[config.mk]
export PLATFORM = ihp-sg13g2
export DESIGN_NAME = scc_fetch_queue
export DESIGN_NICKNAME = d
export VERILOG_FILES = /design/src/rtl/scc_fetch_queue.sv
export SDC_FILE = /design/constraint.sdc
export NUM_CORES = 1
export LEC_CHECK = 0
export ABC_CLOCK_PERIOD_IN_PS = 3800
export BUFFER_PORTS_ARGS = -buffer_cell sg13g2_buf_4
export CORE_UTILIZATION = 35
export DETAILED_ROUTE_END_ITERATION = 8
export MAX_ROUTING_LAYER = Metal4
export PLACE_DENSITY = 0.61
export SLEW_MARGIN = 20
export SYNTH_ARGS = -nofsm -noshare
export SYNTH_HDL_FRONTEND = slang
export SYNTH_SLANG_ARGS = --single-unit
[constraint.sdc]
create_clock -name clk -period 3.8 [get_ports clk]
set_clock_uncertainty 0.1 [all_clocks]
set_input_delay 0.19 -clock clk [delete_from_list [all_inputs] [get_ports clk]]
set_output_delay 0.19 -clock clk [all_outputs]
set_load 0.05 [all_outputs]
[src/rtl/scc_fetch_queue.sv]
`default_nettype none
// ============================================================================
// Module      : scc_fetch_queue
// Description : Sequential instruction fetch into a DEPTH-entry {instr, pc}
//               FIFO, with branch redirect/flush and halt.
// Revision    : 1.0 - initial release
// ============================================================================
module scc_fetch_queue #(
    parameter int                ADDR_W   = 32,
    parameter int                INSTR_W  = 32,
    parameter int                DEPTH    = 4,
    parameter logic [ADDR_W-1:0] RESET_PC = '0,
    parameter int                PC_STEP  = 1
) (
    input  logic                         clk,
    input  logic                         reset_s,
    input  logic                         halt,
    input  logic                         redirect,
    input  logic [ADDR_W-1:0]            redirect_pc,
    output logic                         mem_en,
    output logic [ADDR_W-1:0]            mem_addr,
    input  logic [INSTR_W-1:0]           mem_data,
    output logic                         instr_valid,
    output logic [INSTR_W-1:0]           instr_out,
    output logic [ADDR_W-1:0]            instr_pc,
    input  logic                         instr_ready,
    output logic [$clog2(DEPTH+1)-1:0]   level
);

    localparam int                  c_ptr_w   = $clog2(DEPTH);
    localparam int                  c_cnt_w   = $clog2(DEPTH+1);
    localparam logic [ADDR_W-1:0]   c_pc_step = ADDR_W'(PC_STEP);
    localparam logic [c_cnt_w:0]    c_depth   = (c_cnt_w+1)'(DEPTH);

    logic [ADDR_W-1:0]  r_fetch_pc;
    logic [ADDR_W-1:0]  r_inflight_pc;
    logic               r_inflight;
    logic [c_ptr_w-1:0] r_rd_ptr;
    logic [c_ptr_w-1:0] r_wr_ptr;
    logic [c_cnt_w-1:0] r_count;
    logic [INSTR_W-1:0] r_instr_mem [DEPTH];
    logic [ADDR_W-1:0]  r_pc_mem    [DEPTH];

    logic               w_valid;
    logic               w_pop;
    logic               w_push;
    logic               w_issue;
    logic [c_cnt_w:0]   w_occupancy;

    assign w_valid = ~reset_s & (r_count != '0);
    assign w_pop   = w_valid & instr_ready;
    assign w_push  = ~reset_s & ~redirect & r_inflight;

    // Entries held plus the response still in flight, minus this cycle's pop:
    // issuing only below DEPTH guarantees every response has a free slot.
    assign w_occupancy = {1'b0, r_count}
                       + {{c_cnt_w{1'b0}}, r_inflight}
                       - {{c_cnt_w{1'b0}}, w_pop};
    assign w_issue     = ~reset_s & ~halt & ~redirect & (w_occupancy < c_depth);

    assign mem_en      = w_issue;
    assign mem_addr    = r_fetch_pc;
    assign instr_valid = w_valid;
    assign instr_out   = r_instr_mem[r_rd_ptr];
    assign instr_pc    = r_pc_mem[r_rd_ptr];
    assign level       = reset_s ? '0 : r_count;

    always_ff @(posedge clk) begin
        if (reset_s) begin
            r_fetch_pc    <= RESET_PC;
            r_inflight    <= 1'b0;
            r_inflight_pc <= RESET_PC;
            r_rd_ptr      <= '0;
            r_wr_ptr      <= '0;
            r_count       <= '0;
        end else if (redirect) begin
            r_fetch_pc <= redirect_pc;
            r_inflight <= 1'b0;
            r_rd_ptr   <= '0;
            r_wr_ptr   <= '0;
            r_count    <= '0;
        end else begin
            if (w_issue) begin
                r_fetch_pc    <= r_fetch_pc + c_pc_step;
                r_inflight    <= 1'b1;
                r_inflight_pc <= r_fetch_pc;
            end else begin
                r_inflight    <= 1'b0;
            end
            if (w_push) begin
                r_wr_ptr <= r_wr_ptr + c_ptr_w'(1);
            end
            if (w_pop) begin
                r_rd_ptr <= r_rd_ptr + c_ptr_w'(1);
            end
            if (w_push && !w_pop) begin
                r_count <= r_count + c_cnt_w'(1);
            end else if (!w_push && w_pop) begin
                r_count <= r_count - c_cnt_w'(1);
            end
        end
    end

    // Storage carries no reset; validity is tracked by r_count alone.
    always_ff @(posedge clk) begin
        if (w_push) begin
            r_instr_mem[r_wr_ptr] <= mem_data;
            r_pc_mem[r_wr_ptr]    <= r_inflight_pc;
        end
    end

endmodule
`default_nettype wire

== After elaboration in Yosys (flattened, before gate mapping) ==
Memory sizes are Yosys's and may differ from the RTL's. A register that Yosys moved wholly into a read port is not among the register bits.
Index checks and enable logic that the tools add are counted.

* Memories: 2
* Output and inout port bits: 101
* RAM bits: 256
* Register bits: 72
* Logic and storage cells: 47
* Input port bits: 69

{| class="wikitable"
|+ Memory list
! memory !! words !! bits a word !! read ports !! clocked after memory_dff !! wr ports !! line !! RTL
|-
| r_instr_mem || 4 || 32 || 1 || 1 || 1 || 41 || <nowiki>logic [INSTR_W-1:0] r_instr_mem [DEPTH];</nowiki>
|-
| r_pc_mem || 4 || 32 || 1 || 1 || 1 || 42 || <nowiki>logic [ADDR_W-1:0] r_pc_mem [DEPTH];</nowiki>
|}

* Add/subtract/negate cells: 7
* Muxes and demuxes: 12
* Order comparisons: 1
* Reductions and logical operators: 9
* Bitwise logic cells: 10

{| class="wikitable"
|+ Operators by type and width
! kind !! number
|-
| $mux 32 || 2
|-
| $add 32x1->32 const B || 1
|-
| $mux 3 || 3
|-
| $mux 2 || 4
|-
| $and 1x1->1 || 7
|-
| $add 2x1->2 const B || 2
|-
| $add 3x1->4 || 1
|-
| $lt 4x3->1 const B || 1
|-
| $reduce_bool 2->1 || 2
|-
| $sub 4x1->4 || 1
|-
| $add 3x1->3 const B || 1
|-
| $mux 1 || 3
|-
| $not 1->1 || 3
|-
| $reduce_bool 3->1 || 1
|-
| $sub 3x1->3 const B || 1
|-
| $logic_and 1x1->1 || 2
|-
| $logic_not 1->1 || 2
|-
| $reduce_and 2->1 || 1
|-
| $reduce_or 2->1 || 1
|}

== Depth between registers and ports, before layout ==
Gate-level depths: netlist of the first run.

* Depth in word-level cells: 8
* Gate-level depth with buffers: 11

== Worst setup path after synthesis of the first run ==
Ideal clock, no wire load.

* Kind: input-to-reg
* From: in reset_s
* To: reg r_count[1]
* Path buffers: 2
* Setup time: 0.124 ns
* Setup slack: 2.097 ns
* Data arrival time: 1.479 ns
* Stages: 8
* Required time: 3.576 ns
* Cells stage by stage: buf_4 > buf_8 > nor2b_1 > or3_1 > nand2_1 > mux2_1 > xnor2_1 > nor2_1

* Longest elaborated chain between the ends: 6
* Elaborated cells on any way between the ends: 12
* Those cells by class: mux (1); bitwise (5); reduce/logical (6)

{| class="wikitable"
|+ Ends and longest elaborated chain
! item !! line !! RTL
|-
| start: declaration || 16 || <nowiki>input logic reset_s,</nowiki>
|-
| $not 1->1 (*) || 50 || <nowiki>assign w_valid = ~reset_s & (r_count != '0);</nowiki>
|-
| $and 1x1->1 (*) || 50 ||
|-
| via instr_valid || 23 || <nowiki>output logic instr_valid,</nowiki>
|-
| $and 1x1->1 (*) || 51 || <nowiki>assign w_pop = w_valid & instr_ready;</nowiki>
|-
| $logic_not 1->1 || 96 || <nowiki>if (w_push && !w_pop) begin</nowiki>
|-
| $logic_and 1x1->1 || 96 ||
|-
| $mux 3 / $reduce_bool 2->1 (equally long branches) || n/a ||
|-
| end signal: assignment || 97 || <nowiki>r_count <= r_count + c_cnt_w'(1);</nowiki>
|-
| end signal: assignment || 99 || <nowiki>r_count <= r_count - c_cnt_w'(1);</nowiki>
|-
| end: declaration || 40 || <nowiki>logic [c_cnt_w-1:0] r_count;</nowiki>
|}

Mark *: on every way through the listed nets, which the timed path passes. The rest lies on a longest branch.
A chain may end at the register's enable or synchronous reset.

==> results.tsv, run 1 <==
stage	metric	value	unit
detailed_routing	DRC violations left	0	
synthesis	post-synthesis mux area share	26.3	%
synthesis	#FFs+latches synth	330	
cts	post-CTS resize count	0	
synthesis	largest family of logic cells by synthesized area	multiplexers	
critical_path	CP endpoint kind	primary output	
critical_path	WP buf/inv	4	
detailed_routing	Pre-antenna DRT Iters	4	
global_routing	number of global-route vias before repair	10700	
timing	RSZ-0062 raised after global routing	false	
detailed_routing	initial DRC count	342	
timing	final setup vio count	0	
global_routing	largest net degree at the start of global routing	9	
synthesis	Mean Syn Cell Area	25.6	um2
timing	final hold violations	0	
floorplanning	Tap Cells	0	
synthesis	Compound-Gate Fraction of Synth Area	3.24	%
critical_path	slowest stage delay, CP	0.45	ns
run_status	outcome	completed	
flow_run	Max Cap Viol	0	
worst_hold_path	depth of the worst hold-timing path	3	
floorplanning	Ports	170	
critical_path	critical path data arrival time	2.03	ns
critical_path	most frequent CP cell	buf_4	
detailed_routing	vias	9491	
final_layout	Final nets	1749	
cts	clk slew on worst S/H paths	0.02	ns
worst_hold_path	hold crit path type	in -> reg	
timing	period utilisation layout	61.1	%
critical_path	CP Launch Type	flop	
floorplanning	die width	314	um
critical_path	worst r2r dst	r_inflight_pc[14]	
critical_path	worst-path cell chain	buf_2 -> buf_4 -> buf_1 -> mux4_1 -> buf_4	
detailed_routing	Routed WL	50.7	mm
cts	worst skew pair latency	0.27	ns
pwr	pwr dens	252	nW/um2
synthesis	synth warn	1	
global_routing	antenna violations before repair	0	
timing	slew margin rel.	70.1	%
detailed_routing	final antenna-violating net count	0	
global_routing	first-pass GRT wire length	77.8	mm
timing	max-fanout violation count	0	
detailed_routing	vias per inst	5.63	
synthesis	post-synth cell types	36	
critical_path	WS Path Type	reg -> out	
timing	count of final max-slew check failures	0	
final_layout	diodes inserted	0	
floorplanning	# rows	73	
pwr	switching pwr	1.50	mW
pwr	Seq pwr share	55.4	%
pwr	Comb power frac	7.6	%
worst_hold_path	Min-Delay Endpoint	mem_addr[21]	
critical_path	Critical R2R Launch	r_inflight	
detailed_routing	per-cell routed wire length	30.1	um
floorplanning	Die Y	314	um
worst_hold_path	Hold Path Origin	redirect_pc[21]	
placement	estimated wirelength of the detail-placed design	38.9	mm
floorplanning	Die ar.	98300	um2
cts	total CTS buffers	51	
global_routing	gr ovfl total	0	
pwr	clock group share of total power	37.0	%
timing	fmax	0.431	GHz
timing	WHS	0.0429	ns
synthesis	area share of xor/xnor cells in the synthesized design	1.28	%
synthesis	Synth Cell Area	27200	um2
synthesis	Syn Inst Count	1062	
synthesis	post-synthesis simple-gate area fraction	6.25	%
final_layout	area grow syn2layout	30.3	%
cts	maximum buffer depth of the clock tree	3	
critical_path	slowest CP cell	dfrbpq_1	
placement	RePlAce Congestion	0.665	
pwr	worst vdd ir	0.00339	V
critical_path	reg2reg setup slack	1.73	ns
critical_path	Worst R2R Path Depth	9	
critical_path	CP required	3.51	ns
cts	Root Driver	buf_16	
cts	CTS tree	done	
floorplanning	core region area	76700	um2
global_routing	total track usage	9.32	%
critical_path	cell family contributing the most delay on the critical path	buffers and inverters	
pwr	static leakage	2840	nW
placement	IO buf count	169	
pwr	Net Sw Frac	16.8	%
floorplanning	Starting Density	35.4	%
final_layout	share of cells above drive strength 1	14.3	%
timing	worst-margin pin slew	0.750	ns
critical_path	CP Max Fanout	8	
cts	H-tree depth	3	
timing	post-route setup TNS	0	ns
timing	shortest period the worst path allows	2.32	ns
cts	CTS Sinks	330	
pwr	Pint	7.41	mW
synthesis	Seq/Total Area, Yosys	59.5	%
-- state kept, by name (all words and copies together), names as in the netlist, named ones only --
register,count
mem_addr,32
r_instr_mem,128
r_rd_ptr,2
r_count,3
r_wr_ptr,2
r_inflight_pc,32
r_pc_mem,128
r_inflight,1
-- synthesized netlist by cell type (all sizes together) --
master	count	area share [%]
nor2b	7	0.23
nor3	17	0.62
nand2b	2	0.067
buf	79	2.9
nor2	24	0.64
or3	3	0.14
nor4	8	0.44
and4	6	0.32
tiehi	1	0.027
and2	4	0.13
xnor2	11	0.59
mux4	64	9.0
a22oi	5	0.20
dfrbpq	330	60
o21ai	20	0.67
a21o	3	0.14
or2	2	0.067
nand3b	2	0.094
a221oi	1	0.053
and3	7	0.33
nand4	4	0.16
xor2	13	0.69
inv	15	0.32
dlygate4sd2	2	0.11
a21oi	64	2.2
nand2	91	2.4
mux2	260	17
nand3	17	0.57
-- cell usage in the layout (no fill, tap or decap), types with 7 or more instances in the layout --
cell	instances
mux4_1	64
dfrbpq_1	330
dlygate4sd3_1	55
nand2_1	91
a21oi_1	62
xor2_1	13
xnor2_1	11
nor2b_1	7
nor3_1	15
buf_4	171
tiehi	330
nand3_1	17
buf_16	58
o21ai_1	20
nor2_1	24
inv_1	14
mux2_1	260
buf_1	88
-- how the worst max path moves through the flow --
stage,start,endpoint,slack [ns],cells after the start
finish,flop,instr_out[23],1.48,5
detailed placement,reset_s,r_instr_mem[0][6],1.61,7
global route,flop,instr_out[23],1.30,5
global placement,reset_s,r_pc_mem[0][1],1.71,7
CTS,flop,instr_out[23],1.39,5
floorplan,reset_s,r_count[1],2.10,8
-- area by class of cell --
| cell class | instances | area (um2) |
|---|---|---|
| tie cells | 330 | 2400 |
| inverters | 15 | 87.1 |
| repair buffers | 317 | 4050 |
| clock buffers | 58 | 2630 |
| multi-input cells | 635 | 10100 |
| fillers | 4266 | 41300 |
| flip-flops and latches | 330 | 16200 |
-- layer usage --
metal	up-vias	wire (um)	global-route usage [%]
Metal3	77	24500	11.9
Metal4	0	757	0
Metal5	-	0	-
Metal1	5081	-	-
Metal2	4333	25400	15.4
-- through the flow --
stage	power [mW]	std cells	util (%)	cell area, um2	setup WS [ns]
after floorplan	5.37	1391	-	29600	2.10
after global placement	5.62	1572	41.6	31900	1.71
after detailed placement	5.63	1572	41.6	31900	1.61
after CTS	8.97	1685	46.2	35400	1.39
after global routing	9.16	1685	46.2	35400	1.30
final	8.91	1685	46.2	35400	1.48
-- cells by family after synthesis --
logic type	after synthesis
AOI/OAI and AO/OA	93
xor gates and xnor gates	24
buffers and inverters	96
DFF	330
muxes	324
other	1
and+or+nand+nor	194
-- worst reg2reg max path, delay by kind of cell, from the launching register on --
family | cells | stage delay, ns
AOI/OAI and AO/OA | 2 | 0.46
buffers and inverters | 4 | 0.76
and+or+nand+nor | 3 | 0.44
DFF | 1 | 0.19
-- what timing repair did --
item | CTS | global route
hold endpoints to repair | 140 | 0
setup buffers | 0 | 0
hold buffers | 55 | 0
-- power groups by stage --
stage               Combinational (mW)  Clock, mW  Sequential, mW
finish                           0.680       3.29            4.94
global route                     0.729       3.48            4.95
CTS                              0.689       3.34            4.94
detailed placement               0.649          0            4.98
global placement                 0.646          0            4.98
floorplan                        0.390          0            4.98
No activity file was read; power rests on OpenSTA's default activity.
==> run 2, diff against run 1 <==
--- a/config.mk
+++ b/config.mk
@@ -5,12 +5,12 @@
 export SDC_FILE = /design/constraint.sdc
 export NUM_CORES = 1
 export LEC_CHECK = 0
-export ABC_CLOCK_PERIOD_IN_PS = 3800
+export ABC_CLOCK_PERIOD_IN_PS = 1900
 export BUFFER_PORTS_ARGS = -buffer_cell sg13g2_buf_4
 export CORE_UTILIZATION = 35
 export DETAILED_ROUTE_END_ITERATION = 8
 export MAX_ROUTING_LAYER = Metal4
-export PLACE_DENSITY = 0.61
+export PLACE_DENSITY = 0.63
 export SLEW_MARGIN = 20
 export SYNTH_ARGS = -nofsm -noshare
 export SYNTH_HDL_FRONTEND = slang
==> constraint.sdc (replaced) <==
create_clock -name clk -period 1.9 [get_ports clk]
set_clock_uncertainty 0.1 [all_clocks]
set_input_delay 0.095 -clock clk [delete_from_list [all_inputs] [get_ports clk]]
set_output_delay 0.095 -clock clk [all_outputs]
set_load 0.05 [all_outputs]
==> run 2 against run 1 <==
Against the previous run: setup slack worse by 1.3 ns; total power is 100% higher; via count decreased by 0.63%; register-to-register slack lost 1.6 ns; worst hold slack improved by 0.021 ns; global-route usage grew 0.18 points; highest routed layer unchanged.
==> results.tsv, run 2 (synthesis gave the netlist of run 1 again) <==
stage	metric	value	unit	change
floorplanning	Die Y	314	um	unchanged
pwr	Pint	14.8	mW	+100%
floorplanning	Ports	170		unchanged
final_layout	area grow syn2layout	32.0	%	
floorplanning	core region area	76700	um2	unchanged
pwr	worst vdd ir	0.0129	V	+280%
floorplanning	# rows	73		unchanged
timing	final setup vio count	0		unchanged
run_status	outcome	completed		
floorplanning	die width	314	um	unchanged
final_layout	Final nets	1778		+1.7%
pwr	pwr dens	497	nW/um2	+98%
critical_path	CP endpoint kind	flop		
detailed_routing	DRC violations left	0		unchanged
cts	H-tree depth	3		unchanged
timing	final hold violations	0		unchanged
floorplanning	Tap Cells	0		unchanged
pwr	Comb power frac	7.7	%	about the same
cts	Root Driver	buf_16		
detailed_routing	per-cell routed wire length	30.1	um	about the same
global_routing	gr ovfl total	0		unchanged
timing	slew margin rel.	87.5	%	+17 points
timing	period utilisation layout	91.3	%	
final_layout	share of cells above drive strength 1	15.5	%	+1.2 points
detailed_routing	final antenna-violating net count	0		unchanged
global_routing	first-pass GRT wire length	78.7	mm	+1.1%
detailed_routing	vias per inst	5.50		-2.3%
final_layout	top flop regs	r_instr_mem: 128 flops, r_pc_mem: 128 flops		
global_routing	antenna violations before repair	0		unchanged
final_layout	Finished Core Util	46.7	%	+0.57 points
critical_path	CP Max Fanout	6		-2
pwr	Tot Pwr	17.8	mW	+100%
timing	worst-margin pin slew	0.313	ns	-0.437 ns
cts	clk slew on worst S/H paths	0.02	ns	about the same
timing	fmax	0.577	GHz	
timing	RSZ-0062 raised after global routing	false		
critical_path	WS Path Type	reg -> reg		
timing	count of final max-slew check failures	0		unchanged
final_layout	highest-count cells in the layout ignoring fill and taps	dfrbpq_1, tiehi, mux2_1		
global_routing	largest net degree at the start of global routing	9		unchanged
pwr	Seq pwr share	55.4	%	about the same
detailed_routing	vias	9431		-0.63%
cts	CTS tree	done		
timing	post-route setup TNS	0	ns	unchanged
floorplanning	Die ar.	98300	um2	unchanged
global_routing	number of global-route vias before repair	10700		+0.056%
pwr	switching pwr	2.99	mW	+99%
floorplanning	Starting Density	35.4	%	unchanged
cts	CTS Sinks	330		unchanged
critical_path	CP required	1.95	ns	-1.56 ns
placement	estimated wirelength of the detail-placed design	39.5	mm	+1.5%
pwr	static leakage	2820	nW	-0.57%
timing	shortest period the worst path allows	1.73	ns	
critical_path	CP Launch Type	flop		
detailed_routing	Routed WL	51.6	mm	+1.8%
pwr	clock group share of total power	36.8	%	-0.2 points
pwr	Net Sw Frac	16.8	%	-0.067 points
worst_hold_path	hold crit path type	in -> reg		
detailed_routing	initial DRC count	331		-3.2%
cts	total CTS buffers	51		unchanged
placement	IO buf count	169		unchanged
flow_run	Max Cap Viol	0		unchanged
timing	max-fanout violation count	0		unchanged
critical_path	critical path data arrival time	1.78	ns	-0.25 ns
final_layout	diodes inserted	0		unchanged
cts	maximum buffer depth of the clock tree	3		unchanged
detailed_routing	Pre-antenna DRT Iters	4		unchanged
placement	RePlAce Congestion	0.681		+2.4%
timing	WHS	0.0642	ns	+0.0214 ns
global_routing	total track usage	9.49	%	+0.18 points
cts	worst skew pair latency	0.28	ns	about the same
[run 2: power groups by stage]
stage	clock, mW	sequential [mW]	combinational (mW)
after floorplan	0	9.97	0.780
after global placement	0	9.95	1.30
after detailed placement	0	9.96	1.30
after CTS	6.67	9.88	1.40
after global routing	6.93	9.90	1.48
final	6.57	9.88	1.38
[run 2: layout make-up]
type	instances	area [um2]
clock buffers	58	2630
fillers	4223	40800
inverters	15	87.1
multi-input cells	635	10100
flip-flops and latches	330	16200
tie cells	330	2400
repair buffers	346	4490
[run 2: timing repair]
action                                  CTS  global route
hold buffers                             65             0
hold endpoints to repair                163             0
gates resized for setup                   0             0
endpoints found under the setup margin    0             0
setup buffers                             0             0
[run 2: per-stage QoR]
step / setup slack, ns / std cells / area [um2]
2_1_floorplan: 0.261 / 1391 / 29600
3_3_place_gp: 0.309 / 1591 / 32200
3_5_place_dp: 0.220 / 1591 / 32200
4_1_cts: 0.148 / 1714 / 35800
5_1_grt: 0.0888 / 1714 / 35800
6_report: 0.166 / 1714 / 35800
[run 2: worst paths after layout]
path,start,to,slack (ns),depth (start not counted)
worst max register to register,mem_addr[2],mem_addr[12],0.17,6
worst max-delay path,mem_addr[2],mem_addr[12],0.17,6
worst min register to register,r_instr_mem[2][21],r_instr_mem[2][21],0.21,1
worst min-delay path,reset_s,mem_addr[20],0.06,3
[run 2: critical path: stages, from the launching register on]
cell	delay, ns
dfrbpq_1	0.23
and4_1	0.24
nand3_1	0.28
nor4_2	0.33
nand3_1	0.20
xor2_1	0.14
a21oi_2	0.08
[run 2: routing by layer]
metal / GRT usage [%] / vias up / routed length (um) / part of all wire, %
Metal3: 11.8 / 46 / 24000 / 47
Metal2: 16.0 / 4234 / 27100 / 53
Metal4: 0.0388 / 0 / 425 / 0.82
Metal1: - / 5151 / - / -
Metal5: - / - / 0 / 0
==> run 3, diff against run 2 <==
--- a/config.mk
+++ b/config.mk
@@ -7,10 +7,12 @@
 export LEC_CHECK = 0
 export ABC_CLOCK_PERIOD_IN_PS = 1900
 export BUFFER_PORTS_ARGS = -buffer_cell sg13g2_buf_4
+export CORE_ASPECT_RATIO = 0.8
 export CORE_UTILIZATION = 35
 export DETAILED_ROUTE_END_ITERATION = 8
 export MAX_ROUTING_LAYER = Metal4
 export PLACE_DENSITY = 0.63
+export SKIP_LAST_GASP = 1
 export SLEW_MARGIN = 20
 export SYNTH_ARGS = -nofsm -noshare
 export SYNTH_HDL_FRONTEND = slang
==> run 3 against run 2 <==
Against the previous run: wire length about the same; die area increased by 0.12%; sequential power about the same; global-route usage is 0.075 points lower; critical endpoint is now mem_en; highest routed layer unchanged.
==> results.tsv, run 3 (synthesis gave the netlist of run 1 again) <==
stage	metric	value	unit	change
placement	Place WS	0.175	ns	-0.0442 ns
pwr	Net Sw Frac	16.9	%	+0.099 points
worst_hold_path	depth of the worst hold-timing path	4		+1
final_layout	Fillers	4157		-1.6%
worst_hold_path	Min-Delay Endpoint	mem_addr[30]		
detailed_routing	Routed WL	51.5	mm	about the same
final_layout	area grow syn2layout	31.9	%	about the same
cts	Root Driver	buf_16		
timing	slew margin rel.	82.3	%	-5.2 points
timing	final hold violations	0		unchanged
final_layout	Finished Core Util	46.9	%	+0.13 points
global_routing	first-pass GRT wire length	78.8	mm	+0.13%
pwr	clock group share of total power	36.9	%	about the same
final_layout	diodes inserted	0		unchanged
global_routing	total track usage	9.42	%	-0.075 points
placement	dpl cells	1588		-0.19%
detailed_routing	per-cell routed wire length	30.1	um	about the same
critical_path	CP endpoint kind	primary output		
critical_path	critical path data arrival time	1.57	ns	-0.21 ns
pwr	switching pwr	3.01	mW	+0.72%
timing	post-route setup TNS	0	ns	unchanged
placement	Area after DPL	32100	um2	-0.21%
detailed_routing	initial DRC count	364		+10%
timing	fmax	0.568	GHz	-1.6%
pwr	Pint	14.8	mW	about the same
pwr	Comb power frac	7.8	%	about the same
placement	estimated wirelength of the detail-placed design	39.4	mm	-0.26%
cts	maximum buffer depth of the clock tree	3		unchanged
cts	worst skew pair latency	0.27	ns	about the same
detailed_routing	final antenna-violating net count	0		unchanged
final_layout	Final nets	1778		unchanged
cts	clk slew on worst S/H paths	0.03	ns	about the same
cts	H-tree depth	3		unchanged
global_routing	antenna violations before repair	0		unchanged
run_status	outcome	completed		
detailed_routing	vias	9541		+1.2%
pwr	static leakage	2820	nW	about the same
timing	RSZ-0062 raised after global routing	false		
worst_hold_path	hold crit path type	in -> reg		
timing	slack of the critical path	0.138	ns	-0.0273 ns
detailed_routing	DRC violations left	0		unchanged
timing	WHS	0.117	ns	+0.0531 ns
timing	worst-margin pin slew	0.444	ns	+0.130 ns
detailed_routing	Pre-antenna DRT Iters	4		unchanged
pwr	worst vdd ir	0.0134	V	+3.8%
floorplanning	# rows	65		-11%
critical_path	Worst R2R Path Depth	6		unchanged
floorplanning	die width	346	um	+10%
pwr	Tot Pwr	17.9	mW	+0.13%
floorplanning	Die ar.	98500	um2	+0.12%
placement	IO buf count	169		unchanged
global_routing	number of global-route vias before repair	10900		+2.0%
pwr	Seq pwr share	55.3	%	about the same
global_routing	largest net degree at the start of global routing	9		unchanged
pwr	pwr dens	498	nW/um2	+0.20%
critical_path	CP Max Fanout	8		+2
floorplanning	Tap Cells	0		unchanged
critical_path	CP Launch Type	input port		
floorplanning	core region area	76400	um2	-0.35%
cts	CTS Sinks	330		unchanged
critical_path	WS Path Type	in -> out		
timing	period utilisation layout	92.7	%	+1.4 points
worst_hold_path	Hold Path Origin	redirect		
critical_path	CP required	1.70	ns	-0.25 ns
flow_run	Max Cap Viol	0		unchanged
critical_path	reg2reg setup slack	0.17	ns	about the same
cts	CTS tree	done		
final_layout	highest-count cells in the layout ignoring fill and taps	dfrbpq_1, tiehi, mux2_1		
final_layout	top flop regs	r_instr_mem: 128 flops, r_pc_mem: 128 flops		
placement	RePlAce Congestion	0.673		-1.1%
timing	shortest period the worst path allows	1.76	ns	+0.0273 ns
critical_path	Critical R2R Launch	mem_addr[2]		
floorplanning	Ports	170		unchanged
timing	final setup vio count	0		unchanged
timing	count of final max-slew check failures	0		unchanged
final_layout	Finished Layout Cells	1714		unchanged
detailed_routing	vias per inst	5.57		+1.2%
floorplanning	Starting Density	35.5	%	+0.12 points
global_routing	gr ovfl total	0		unchanged
cts	total CTS buffers	51		unchanged
final_layout	share of cells above drive strength 1	15.6	%	+0.12 points
final_layout	design area	35800	um2	about the same
critical_path	worst r2r dst	mem_addr[14]		
floorplanning	Die Y	284	um	-9.4%
timing	max-fanout violation count	0		unchanged
run 3: worst max-delay path: stages:
cell and delay, ns:
dlygate4sd3_1 0.38, buf_4 0.11, nor2_1 0.17, nand2b_1 0.18, or3_1 0.25, inv_2 0.09
buf_2 0.14, buf_4 0.15
run 3: power by group through the flow:
stage / clock network, mW / logic [mW] / registers (mW)
floorplan: 0 / 0.780 / 9.97
global placement: 0 / 1.30 / 9.94
detailed placement: 0 / 1.30 / 9.95
CTS: 6.69 / 1.40 / 9.87
global route: 6.93 / 1.49 / 9.89
finish: 6.59 / 1.39 / 9.87
run 3: worst max path at each step:
stage	start	end	slack, ns	depth (start not counted)
floorplan	r_count[0]	r_count[1]	0.26	7
global placement	reset_s	r_instr_mem[3][5]	0.20	6
detailed placement	reset_s	r_instr_mem[3][5]	0.18	6
CTS	reset_s	mem_en	0.06	8
global route	reset_s	mem_en	0.01	8
finish	reset_s	mem_en	0.14	8
run 3: layer usage:
| metal | GRT usage (%) | vias up | wire [um] |
|---|---|---|---|
| Metal3 | 11.8 | 30 | 24400 |
| Metal4 | 0 | 0 | 173 |
| Metal2 | 15.7 | 4372 | 26900 |
| Metal5 | - | - | 0 |
| Metal1 | - | 5139 | - |
run 3: what timing repair did:
item                                    4_1_cts  5_1_grt
hold buffers                                 66        0
hold endpoints to repair                    167        0
endpoints found under the setup margin        0       12
gates resized for setup                       0        1
setup buffers                                 0        2
run 3: final cells by class:
| type | instances | area (um2) | area share, % |
|---|---|---|---|
| clock buffer | 58 | 2630 | 7.35 |
| inverter | 15 | 88.9 | 0.248 |
| multi-input combinational | 635 | 10100 | 28.1 |
| sequential | 330 | 16200 | 45.1 |
| tie | 330 | 2400 | 6.69 |
| timing repair buffer | 346 | 4460 | 12.4 |
